## src/rtl/route_data_stream_if.sv

```systemverilog
// Drain-side handshake bundle between the lane buffer and the LUT input.
interface route_data_stream_if #(
    parameter int WIDTH = 16
);
    logic [WIDTH-1:0] out_data;
    logic             out_valid;
    logic             out_ready;

    modport master (
        output out_data,
        output out_valid,
        input  out_ready
    );

    modport slave (
        input  out_data,
        input  out_valid,
        output out_ready
    );
endinterface

```

## src/rtl/route_data_stream.sv

```systemverilog
// Intermediate lane buffer: bulk load from M1, addressed feedback writes,
// latency-1 random reads and a valid/ready drain of all lanes to the LUT.
module route_data_stream #(
    parameter int LANES  = 10,
    parameter int WIDTH  = 16,
    parameter int ADDR_W = 4
) (
    input  logic                   clk,
    input  logic                   rst_n,
    input  logic [LANES*WIDTH-1:0] m1_result,
    input  logic                   bulk_load,
    input  logic                   fb_valid,
    input  logic [ADDR_W-1:0]      fb_addr,
    input  logic [WIDTH-1:0]       fb_data,
    input  logic                   rd_en,
    input  logic [ADDR_W-1:0]      rd_addr,
    input  logic                   drain_start,
    input  logic [WIDTH-1:0]       sram_data,
    input  logic                   data_out_sel,
    input  logic                   err_clr,
    route_data_stream_if.master    lut,
    output logic [WIDTH-1:0]       lut_data,
    output logic                   busy,
    output logic                   done,
    output logic                   err
);

    typedef enum logic {
        IDLE  = 1'b0,
        DRAIN = 1'b1
    } state_t;

    localparam logic [ADDR_W:0]   LANES_X = (ADDR_W+1)'(LANES);
    localparam logic [ADDR_W-1:0] LAST    = ADDR_W'(LANES - 1);

    state_t            state_q, state_d;
    logic [ADDR_W-1:0] ptr_q, ptr_d;
    logic [WIDTH-1:0]  out_data_q, out_data_d;
    logic              out_valid_q, out_valid_d;
    logic              done_q, done_d;
    logic              err_q, err_d, err_set;
    logic [WIDTH-1:0]  lane_q [LANES];

    logic              fb_ok, rd_ok, bulk_we, fb_we, drain_go;
    logic [ADDR_W-1:0] sel_addr;
    logic [WIDTH-1:0]  fwd_word;

    assign fb_ok    = {1'b0, fb_addr} < LANES_X;
    assign rd_ok    = {1'b0, rd_addr} < LANES_X;
    assign bulk_we  = (state_q == IDLE) && bulk_load;
    assign fb_we    = fb_valid && fb_ok && !bulk_we;
    assign drain_go = (state_q == IDLE) && drain_start && !bulk_load;

    // Source lane for the next out_data word, with same-cycle feedback forwarding.
    always_comb begin
        sel_addr = '0;
        if (state_q == DRAIN)
            sel_addr = ptr_q + ADDR_W'(1);
        else if (!drain_go)
            sel_addr = rd_addr;
        fwd_word = (fb_we && (fb_addr == sel_addr)) ? fb_data : lane_q[sel_addr];
    end

    // Lane storage: bulk load wins over feedback writes.
    always_ff @(posedge clk or negedge rst_n) begin
        if (!rst_n) begin
            for (int unsigned i = 0; i < LANES; i++)
                lane_q[i] <= '0;
        end else begin
            for (int unsigned i = 0; i < LANES; i++) begin
                if (bulk_we)
                    lane_q[i] <= m1_result[i*WIDTH +: WIDTH];
                else if (fb_we && (fb_addr == ADDR_W'(i)))
                    lane_q[i] <= fb_data;
            end
        end
    end

    // State, pointer, output and status registers.
    always_ff @(posedge clk or negedge rst_n) begin
        if (!rst_n) begin
            state_q     <= IDLE;
            ptr_q       <= '0;
            out_data_q  <= '0;
            out_valid_q <= 1'b0;
            done_q      <= 1'b0;
            err_q       <= 1'b0;
        end else begin
            state_q     <= state_d;
            ptr_q       <= ptr_d;
            out_data_q  <= out_data_d;
            out_valid_q <= out_valid_d;
            done_q      <= done_d;
            err_q       <= err_d;
        end
    end

    // Next-state, drain sequencing, random reads and error detection.
    always_comb begin
        state_d     = state_q;
        ptr_d       = ptr_q;
        out_data_d  = out_data_q;
        out_valid_d = out_valid_q;
        done_d      = 1'b0;
        err_set     = 1'b0;

        case (state_q)
            IDLE: begin
                if (fb_valid && !bulk_load && !fb_ok)
                    err_set = 1'b1;
                if (drain_go) begin
                    out_data_d  = fwd_word;
                    ptr_d       = '0;
                    out_valid_d = 1'b1;
                    state_d     = DRAIN;
                end else if (rd_en) begin
                    if (rd_ok)
                        out_data_d = fwd_word;
                    else
                        err_set = 1'b1;
                end
            end
            DRAIN: begin
                if (bulk_load)
                    err_set = 1'b1;
                if (fb_valid && !fb_ok)
                    err_set = 1'b1;
                if (out_valid_q && lut.out_ready) begin
                    if (ptr_q == LAST) begin
                        out_valid_d = 1'b0;
                        ptr_d       = '0;
                        state_d     = IDLE;
                        done_d      = 1'b1;
                    end else begin
                        ptr_d      = ptr_q + ADDR_W'(1);
                        out_data_d = fwd_word;
                    end
                end
            end
            default: state_d = IDLE;
        endcase

        if (err_set)
            err_d = 1'b1;
        else if (err_clr)
            err_d = 1'b0;
        else
            err_d = err_q;
    end

    assign lut.out_data  = out_data_q;
    assign lut.out_valid = out_valid_q;
    assign lut_data      = data_out_sel ? sram_data : out_data_q;
    assign busy          = (state_q == DRAIN);
    assign done          = done_q;
    assign err           = err_q;

endmodule

```

## src/flat_wrapper.sv

```systemverilog
// flat-port wrapper written by rule: the top's interface ports become plain ports
module route_data_stream_flat 
#(
    parameter int LANES  = 10,
    parameter int WIDTH  = 16,
    parameter int ADDR_W = 4
)
  (clk, rst_n, m1_result, bulk_load, fb_valid, fb_addr, fb_data, rd_en, rd_addr, drain_start, sram_data, data_out_sel, err_clr, lut_data, busy, done, err, lut_out_data, lut_out_valid, lut_out_ready);
  route_data_stream_if #(.WIDTH(WIDTH)) lut_i ();
  input  logic clk;
  input  logic rst_n;
  input  logic [LANES*WIDTH-1:0] m1_result;
  input  logic bulk_load;
  input  logic fb_valid;
  input  logic [ADDR_W-1:0] fb_addr;
  input  logic [WIDTH-1:0] fb_data;
  input  logic rd_en;
  input  logic [ADDR_W-1:0] rd_addr;
  input  logic drain_start;
  input  logic [WIDTH-1:0] sram_data;
  input  logic data_out_sel;
  input  logic err_clr;
  output logic [WIDTH-1:0] lut_data;
  output logic busy;
  output logic done;
  output logic err;
  output wire logic [$bits(lut_i.out_data)-1:0] lut_out_data;
  output wire logic [$bits(lut_i.out_valid)-1:0] lut_out_valid;
  input wire logic [$bits(lut_i.out_ready)-1:0] lut_out_ready;
  assign lut_out_data = lut_i.out_data;
  assign lut_out_valid = lut_i.out_valid;
  assign lut_i.out_ready = lut_out_ready;
  route_data_stream #(.LANES(LANES), .WIDTH(WIDTH), .ADDR_W(ADDR_W)) u_core (.clk(clk), .rst_n(rst_n), .m1_result(m1_result), .bulk_load(bulk_load), .fb_valid(fb_valid), .fb_addr(fb_addr), .fb_data(fb_data), .rd_en(rd_en), .rd_addr(rd_addr), .drain_start(drain_start), .sram_data(sram_data), .data_out_sel(data_out_sel), .err_clr(err_clr), .lut(lut_i), .lut_data(lut_data), .busy(busy), .done(done), .err(err));
endmodule
```

## config.mk

```make
export PLATFORM = ihp-sg13g2
export DESIGN_NAME = route_data_stream_flat
export DESIGN_NICKNAME = d
export VERILOG_FILES = /design/src/rtl/route_data_stream_if.sv /design/src/rtl/route_data_stream.sv /design/src/flat_wrapper.sv
export SDC_FILE = /design/constraint.sdc
export NUM_CORES = 1
export LEC_CHECK = 0
export ABC_AREA = 1
export BUFFER_PORTS_ARGS = -buffer_cell sg13g2_buf_2
export CAP_MARGIN = 5
export CORE_UTILIZATION = 45
export DETAILED_ROUTE_END_ITERATION = 10
export PLACE_DENSITY = 0.68
export SYNTH_ARGS = -nofsm -noshare
export SYNTH_HDL_FRONTEND = slang
export SYNTH_SLANG_ARGS = --single-unit
```

## constraint.sdc

```tcl
create_clock -name clk -period 3 [get_ports clk]
set_input_delay 0 -clock clk [delete_from_list [all_inputs] [get_ports clk]]
set_output_delay 0 -clock clk [all_outputs]
set_load 0.02 [all_outputs]
```

==> results of run 1 <==
## stage by stage
step | std cells | total power, uW | utilization
2_1_floorplan | 1338 | 8038 | -
3_3_place_gp | 1640 | 9315 | 0.5213
3_5_place_dp | 1640 | 9394 | 0.5213
4_1_cts | 1881 | 11930 | 0.6325
5_1_grt | 1881 | 12610 | 0.6325
6_report | 1881 | 12030 | 0.6325
## cells in the mapped netlist, types with 2 or more instances
library cell,n
dfrbpq_1,184
buf_4,4
inv_4,2
nand2_2,29
nand2_1,211
buf_1,80
inv_2,5
mux2_1,16
a21oi_1,21
nor2b_1,17
nand3_1,159
buf_2,28
nor2_1,32
buf_8,6
inv_1,176
a22oi_1,162
nor2_2,12
nor3_1,17
nand4_1,7
o21ai_1,165
## logic make-up (layout without fill, tap and decap cells)
kind of cell	Yosys count	after routing	share of synthesized area
simple gates	487	487	0.2152
compound gates	349	349	0.1831
buf+inv	301	844	0.1085
flops	184	184	0.4771
mux	16	16	0.01536
xor+xnor	1	1	0.0007682
## how the worst max path moves through the flow
stage | from | to | depth (start not counted)
after floorplan | u_core.busy$_DFF_PN0_ | u_core.lut.out_data[10]$_DFFE_PN0P_ | 17
after global routing | u_core.busy$_DFF_PN0_ | u_core.lut.out_data[2]$_DFFE_PN0P_ | 15
after global placement | u_core.busy$_DFF_PN0_ | u_core.lane_q[74]$_DFFE_PN0P_ | 7
after detailed placement | u_core.busy$_DFF_PN0_ | u_core.lane_q[154]$_DFFE_PN0P_ | 7
after CTS | u_core.busy$_DFF_PN0_ | u_core.lut.out_data[5]$_DFFE_PN0P_ | 15
final | u_core.busy$_DFF_PN0_ | u_core.lut.out_data[7]$_DFFE_PN0P_ | 13
## final cells by class
| class | count | area (um^2) |
|---|---|---|
| clock buffer | 49 | 1504 |
| timing repair buffer | 604 | 6496 |
| fill | 2056 | 15060 |
| sequential | 184 | 9014 |
| clock inverter | 8 | 43.55 |
| multi-input combinational | 853 | 7836 |
| inverter | 183 | 1016 |
## where the power goes
group,total [uW],switching [uW],internal (uW)
clock network,2380,791,1590
logic,4340,2750,1590
registers,5310,346,4960
## critical path, stage by stage (launching register included)
cell and delay [ps]:
dfrbpq_1 220, buf_1 180, inv_4 40, nand3_1 180, buf_1 220, buf_1 200
buf_1 160, nand3_1 60, nand3_1 160, nand3_1 130, nand3_1 160, nand2_2 70
nand2_2 40, nand2_1 30
## what timing repair did
item | in CTS | in global routing
hold endpoints to repair | 190 | 0
gates resized for setup | 0 | 0
hold buffers | 184 | 0
## routing by layer
metal   track usage  vias up  share of wire
Metal1            -     5740              -
Metal2       0.3194     5477           0.46
Metal4      0.01062       12          0.077
Metal3       0.2189      616           0.46
Metal5            0        -        0.00095
## registers in the layout, summed over array words and instances (netlist names)
signal	cells
u_core.lut.out_valid	1
u_core.lane_q	160
u_core.err	1
u_core.busy	1
u_core.ptr_q	4
u_core.done	1
u_core.lut.out_data	16
==> key figures, run 1 <==
Finish
  • Commonest non-fill, non-tap cells in the layout: buf_2, nand2_1, inv_1, dlygate4sd3_1, dfrbpq_1
  • Synth-to-layout area growth: 37.08%
  • Fraction of layout cells with a size suffix above 1: 0.1818
  • Commonest non-fill, non-tap cell in the layout: buf_2
  • ANT cells: 0
  • Post-route cell area: 25910 um^2
  • Final #Nets: 2084

Synth
  • Number of distinct library cells after synthesis: 25
  • Yosys reg bits: 184
  • Sequential area share after synthesis: 0.4771
  • Yosys warns: 1
  • Syn Nets: 1547
  • Mapped Avg Cell Area: 14.13 um^2
  • Yosys top cell area share: 0.4771
  • Synthesized instance count: 1338
  • Cell taking the most area after synthesis: dfrbpq_1
  • Synth Cell Area: 18900 um^2
  • Top_reg_cell synth: dfrbpq_1
  • Area contributors post-synth: dfrbpq_1, a22oi_1, nand2_1, o21ai_1, nand3_1

Detailed routing
  • Wire length on Metal4: 4629 um
  • WL final: 60020 um
  • DR iter-0 viols: 865
  • Drt pass-1 iters: 4
  • Vias: 11850
  • Routed Antenna Nets: 0
  • WL Metal3: 27430 um
  • Post-DR wirelength/cell: 31.91 um
  • Metal2 wire length: 27900 um
  • DRC violations left: 0
  • Via/cell ratio: 6.297

Worst setup path
  • Critical R2R Capture: u_core.lut.out_data[7]$_DFFE_PN0P_
  • R2R Setup Slk: 1010 ps
  • Worst setup EP type: register
  • Crit start category: register
  • Crit path DAT: 2240 ps
  • Crit Path Max Fanout: 8
  • Worst Path Required: 3260 ps
  • Critical path class: register to register
  • Worst R2R Path Depth: 13
  • RR Startpoint: u_core.busy$_DFF_PN0_

Placed design
  • Hpwl dp: 45890 um
  • Area after DPL: 21360 um^2
  • Routability cong.: 0.5604
  • Port Buffers: 244
  • Place WS: 1088 ps

Timing
  • Final min period: 1988 ps
  • Unrepaired setup endpoints after global routing: false
  • Max-fanout violation count: 1
  • Final number of hold-violating endpoints: 0
  • Pins over their slew limit: 0
  • F_max: 503.0 MHz
  • Skew final: 9.101 ps
  • Hold slack: 20.19 ps
  • Setup TNS Final: 0 ps
  • Final setup vio count: 0
  • Worst-Margin Slew: 802.3 ps
  • Setup WS post-layout: 1012 ps
  • Slew headroom: 0.6800
  • Tcrit/Tclk final: 0.6627

Clock network
  • Clk Latency, worst-skew pair: 380 ps
  • Worst-case clock buffer depth: 3
  • CTS buffer count: 49
  • CTS tree: built
  • Setup Fix Bufs, Post-CTS: 0
  • CTS clk-pin slew, worst paths: 30 ps
  • Clk root buf: buf_8
  • CTS H-tree lvls: 5
  • Clock sinks: 184

Floorplanning
  • Core area: 40970 um^2
  • Tapcells: 0
  • Die width: 239.9 um
  • Initial core utilization: 0.4614
  • Rows: 53
  • IO Count: 245
  • Die height: 239.9 um
  • Die area: 57570 um^2

GRT
  • First-pass GRT wire length: 86690 um
  • Number of global-route vias before repair: 11530
  • All-Layer GR Usage: 0.1344
  • Grt total ovfl: 0
  • Largest net degree at the start of global routing: 17
  • Initial antenna violation count: 0

Outcome
  • Outcome: finished with violations
  • Failing checks: fanout limit

Worst hold path
  • WHS Path Cells: 5
  • End of the worst hold path: u_core.lane_q[31]$_DFFE_PN0P_
  • Min-delay src: fb_addr[3]
  • Worst hold path class: input port to register

Job
  • Max Cap Viol: 0

Pwr
  • Pleak: 1.153 uW
  • Largest vdd supply drop: 8.955 mV
  • PwrDens: 464.4 nW/um^2
(Power assumes the default switching activity.)
==> inputs of run 2 (changes only) <==
Settings changed: PLACE_DENSITY 0.68 to 0.71.
Clock period 3 ns to 1.8 ns, I/O delays scaled along.
==> run 2 against run 1 <==
Net effect: the run still ends with fanout limit unresolved; utilization is 0.85 points higher; wire length is 3.5% higher; via count is 2.3% higher; global-route usage is 0.48 points higher; non-clock buffer count is 32 higher; clock power is 68% higher; die area stayed put; cell count is 1.7% higher; register-to-register slack worse by 960 ps; critical path depth stayed put; critical endpoint is now u_core.lut.out_data[1]$_DFFE_PN0P_.
==> key figures, run 2 (synthesis gave the netlist of run 1 again) <==
Outcome
  • Outcome: finished with violations
  • Failing checks: fanout limit

Finish
  • ANT cells: 0
  • Commonest non-fill, non-tap cells in the layout: buf_2, nand2_1, dlygate4sd3_1, dfrbpq_1, inv_1
  • Synth-to-layout area growth: 38.93%
  • Largest register FFs: 160
  • Final #Nets: 2116
  • Commonest non-fill, non-tap cell in the layout: buf_2
  • Fraction of layout cells with a size suffix above 1: 0.1971
  • Fillers: 2021
  • Most flops, register: u_core.lane_q
  • Final core utilization: 0.6410

Detailed routing
  • Post-DR wirelength/cell: 32.48 um
  • Drt pass-1 iters: 5
  • WL final: 62130 um
  • DRC violations left: 0
  • Routed Antenna Nets: 0
  • Via/cell ratio: 6.331
  • DR iter-0 viols: 931
  • Vias: 12110

Timing
  • Slew headroom: 0.6685
  • Hold slack: 57.21 ps
  • Worst-Margin Slew: 831.2 ps
  • Setup TNS Final: 0 ps
  • Tcrit/Tclk final: 0.9701
  • Skew final: 20.75 ps
  • Final setup vio count: 0
  • Final min period: 1746 ps
  • Max-fanout violation count: 1
  • Unrepaired setup endpoints after global routing: false
  • Pins over their slew limit: 0
  • F_max: 572.7 MHz
  • Final number of hold-violating endpoints: 0

Worst setup path
  • Crit path DAT: 2020 ps
  • Critical R2R Capture: u_core.lut.out_data[1]$_DFFE_PN0P_
  • R2R Setup Slk: 50 ps
  • RR Startpoint: u_core.busy$_DFF_PN0_
  • Crit start category: register
  • Worst R2R Path Depth: 13
  • Worst setup EP type: register
  • Critical path class: register to register
  • Worst Path Required: 2070 ps
  • Crit Path Max Fanout: 8

Placed design
  • Routability cong.: 0.5651
  • Port Buffers: 244
  • Hpwl dp: 46640 um

Pwr
  • Pleak: 1.139 uW
  • Largest vdd supply drop: 19.11 mV
  • Pwr Total: 20470 uW
  • PwrDens: 779.5 nW/um^2

Floorplanning
  • Rows: 53
  • Core area: 40970 um^2
  • Die area: 57570 um^2
  • Initial core utilization: 0.4614
  • IO Count: 245
  • Die width: 239.9 um
  • Tapcells: 0
  • Die height: 239.9 um

GRT
  • Largest net degree at the start of global routing: 17
  • First-pass GRT wire length: 89940 um
  • Grt total ovfl: 0
  • Number of global-route vias before repair: 11970
  • Initial antenna violation count: 0
  • All-Layer GR Usage: 0.1393

Job
  • Max Cap Viol: 0

Clock network
  • CTS buffer count: 49
  • CTS clk-pin slew, worst paths: 30 ps
  • Worst-case clock buffer depth: 3
  • Clk root buf: buf_8
  • Clk Latency, worst-skew pair: 390 ps
  • CTS H-tree lvls: 5
  • Clock sinks: 184
  • CTS tree: built

Worst hold path
  • Worst hold path class: input port to register
  • Min-delay src: fb_addr[1]
  • End of the worst hold path: u_core.lane_q[127]$_DFFE_PN0P_
  • WHS Path Cells: 4
## run 2: cell count changes in the layout (fill, tap and decap cells not counted)
| cell | before | now |
|---|---|---|
| inv_1 | 184 | 183 |
| buf_4 | 0 | 4 |
| inv_2 | 5 | 6 |
| nor2_1 | 32 | 31 |
| nor2_2 | 12 | 13 |
| buf_8 | 33 | 35 |
| buf_2 | 244 | 271 |
| buf_1 | 176 | 175 |
## run 2: worst max-delay path: stages (launching register included)
cell,delay [ps]
dfrbpq_1,220
buf_2,140
nand2_1,90
buf_4,160
buf_1,160
buf_4,150
buf_1,130
nand3_1,130
nand3_1,80
nand3_1,100
nand3_1,90
nand2_1,100
nand2_1,50
nand2_1,40
## run 2: what timing repair did
item	4_1_cts	5_1_grt
hold endpoints to repair	186	1
hold buffers	183	1
gates resized for setup	0	7
setup endpoints to repair	0	29
setup buffers	0	2
## run 2: through the flow
step | setup WS [ps] | std cells | area, um^2
after floorplan | 425.1 | 1338 | 18900
after global placement | 164.3 | 1670 | 21650
after detailed placement | 103.2 | 1670 | 21650
after CTS | 24.16 | 1910 | 26190
after global routing | 1.124 | 1913 | 26260
final | 53.82 | 1913 | 26260
## run 2: power by group
group / total, uW / switching, uW / internal [uW]
clock network: 4000 / 1340 / 2650
logic: 7610 / 4760 / 2860
registers: 8860 / 591 / 8270
total: 20500 / 6690 / 13800
## run 2: final cells by class
type                            count  area [um^2]  area share
Multi-Input combinational cell    853         7840      0.2986
Clock inverter                      8        43.55    0.001658
Clock buffer                       49         1504     0.05728
Inverter                          183         1018     0.03876
Timing Repair Buffer              636         6838      0.2604
Sequential cell                   184         9014      0.3433
## run 2: how the worst max path moves through the flow
| stage | startpoint | to | cells after the start |
|---|---|---|---|
| 6_report | u_core.busy$_DFF_PN0_ | u_core.lut.out_data[1]$_DFFE_PN0P_ | 13 |
| 5_1_grt | u_core.busy$_DFF_PN0_ | u_core.lut.out_data[1]$_DFFE_PN0P_ | 13 |
| 4_1_cts | u_core.busy$_DFF_PN0_ | u_core.lane_q[115]$_DFFE_PN0P_ | 8 |
| 3_5_place_dp | u_core.busy$_DFF_PN0_ | u_core.lut.out_data[1]$_DFFE_PN0P_ | 13 |
| 3_3_place_gp | u_core.busy$_DFF_PN0_ | u_core.lut.out_data[10]$_DFFE_PN0P_ | 11 |
| 2_1_floorplan | u_core.busy$_DFF_PN0_ | u_core.lut.out_data[10]$_DFFE_PN0P_ | 17 |
## run 2: layer usage
metal,up-vias,GRT usage,wire length (um)
Metal3,664,0.2206,27470
Metal4,14,0.01798,5424
Metal1,5802,-,-
Metal5,-,0,198
Metal2,5632,0.3319,29040
==> inputs of run 3 (changes only) <==
Settings changed: MAX_ROUTING_LAYER set to Metal4, SKIP_LAST_GASP set to 1.
==> run 3 against run 2 <==
Net effect: the flow still finishes with violations (fanout limit); clock skew is 0.67 ps lower; largest cell class unchanged; design area hardly changed; clock-buffer cell count stayed put.
==> key figures, run 3 (synthesis gave the netlist of run 1 again) <==
Worst setup path
  • Crit start category: register
  • Worst setup EP type: register
  • Largest delay share family, worst path: buffers and inverters
  • Most used cell, CP: buf_1
  • Critical Path Start: u_core.busy$_DFF_PN0_
  • CP Cell Sequence: nor2_2 -> buf_1 -> buf_1 -> buf_1 -> a22oi_1 -> o21ai_1 -> dlygate4sd3_1
  • Worst Path Required: 2070 ps
  • R2R Setup Slk: 70 ps
  • Biggest cell delay along the critical path: 390 ps
  • CP Buf/Inv Count: 4
  • Worst R2R Path Depth: 7
  • Critical path class: register to register
  • Crit path DAT: 2000 ps
  • Slowest CP cell: dlygate4sd3_1
  • Critical R2R Capture: u_core.lane_q[115]$_DFFE_PN0P_
  • Crit Path Max Fanout: 8
  • RR Startpoint: u_core.busy$_DFF_PN0_

Worst hold path
  • Min-delay src: fb_addr[1]
  • WHS Path Cells: 4
  • End of the worst hold path: u_core.lane_q[127]$_DFFE_PN0P_
  • Worst hold path class: input port to register

GRT
  • Number of global-route vias before repair: 12040
  • First-pass GRT wire length: 90200 um
  • Largest net degree at the start of global routing: 17
  • Grt total ovfl: 0
  • Initial antenna violation count: 0
  • All-Layer GR Usage: 0.1927

Detailed routing
  • Routed Antenna Nets: 0
  • Via/cell ratio: 6.346
  • Drt pass-1 iters: 5
  • Post-DR wirelength/cell: 32.49 um
  • WL final: 62150 um
  • DR iter-0 viols: 1019
  • DRC violations left: 0
  • Vias: 12140

Finish
  • Commonest non-fill, non-tap cells in the layout: buf_2, nand2_1, dlygate4sd3_1, dfrbpq_1, inv_1
  • Most flops, register: u_core.lane_q
  • Final #Nets: 2116
  • Post-route cell area: 26260 um^2
  • Commonest non-fill, non-tap cell in the layout: buf_2
  • Final core utilization: 0.6409
  • Fraction of layout cells with a size suffix above 1: 0.1965
  • ANT cells: 0
  • Fillers: 2020
  • Post-Layout Cell Count: 1913
  • Largest register FFs: 160
  • Synth-to-layout area growth: 38.92%

Timing
  • Max-fanout violation count: 1
  • Slew headroom: 0.6657
  • Skew final: 20.08 ps
  • F_max: 579.1 MHz
  • Final setup vio count: 0
  • Worst-Margin Slew: 838.3 ps
  • Final min period: 1727 ps
  • Pins over their slew limit: 0
  • Final number of hold-violating endpoints: 0
  • Tcrit/Tclk final: 0.9593
  • Unrepaired setup endpoints after global routing: true

Pwr
  • Largest vdd supply drop: 19.22 mV
  • PwrDens: 779.9 nW/um^2
  • Pleak: 1.139 uW

Floorplanning
  • Tapcells: 0
  • Initial core utilization: 0.4614
  • Rows: 53
  • Die height: 239.9 um
  • Die width: 239.9 um
  • Die area: 57570 um^2
  • Core area: 40970 um^2
  • IO Count: 245

Clock network
  • CTS tree: built
  • CTS buffer count: 49
  • Clock sinks: 184
  • Worst-case clock buffer depth: 3
  • Clk Latency, worst-skew pair: 390 ps
  • Clk root buf: buf_8
  • CTS H-tree lvls: 5
  • CTS clk-pin slew, worst paths: 30 ps

Placed design
  • Area after DPL: 21650 um^2
  • Hpwl dp: 46640 um
  • # placed instances: 1670
  • Port Buffers: 244
  • Routability cong.: 0.7104

Outcome
  • Failing checks: fanout limit
  • Outcome: finished with violations

Job
  • Max Cap Viol: 0
-- run 3: cell types whose count changed in the layout (fill, tap and decap cells not counted) --
cell	change
buf_2	-1
buf_1	+1
-- run 3: layout make-up --
class	count	area (um^2)	area share
Inverter	183	1018	0.03877
Timing Repair Buffer	636	6837	0.2604
Clock inverter	8	43.55	0.001658
Multi-Input combinational cell	853	7840	0.2986
Clock buffer	49	1504	0.05729
Sequential cell	184	9014	0.3433
-- run 3: worst max path at each step --
stage,depth (start not counted),end,slack (ps)
global placement,11,u_core.lut.out_data[10]$_DFFE_PN0P_,160
detailed placement,13,u_core.lut.out_data[1]$_DFFE_PN0P_,100
finish,7,u_core.lane_q[115]$_DFFE_PN0P_,70
floorplan,17,u_core.lut.out_data[10]$_DFFE_PN0P_,430
global route,12,u_core.lut.out_data[8]$_DFFE_PN0P_,-9
CTS,8,u_core.lane_q[115]$_DFFE_PN0P_,20
-- run 3: power breakdown --
group	switching [uW]	internal, uW
registers	596	8270
clock network	1350	2650
logic	4750	2850
-- run 3: layer usage --
layer	global-route usage	wire length [um]
Metal2	0.3307	29250
Metal3	0.2210	27740
Metal4	0.01836	5158
Metal5	-	0
-- run 3: stage by stage --
stage	hold WS, ps	setup TNS, ps	worst slack, ps	power, uW
after CTS	7.126	0	24.16	20140
final	51.09	0	73.30	20480
after global placement	203.0	0	164.3	15730
after floorplan	97.01	0	425.1	13400
after detailed placement	202.6	0	103.2	15860
after global routing	6.377	-9.312	-9.312	21410
-- run 3: worst min-delay path, cell delays in order --
cell and delay (ps):
buf_2 80, nand4_1 110, nand2_1 140, o21ai_1 70
-- run 3: what timing repair did --
item / CTS / global route
endpoints found under the setup margin: 0 / 26
gates resized for setup: 0 / 6
setup buffers: 0 / 2
hold buffers: 183 / 1
endpoints found under the hold margin: 186 / 1
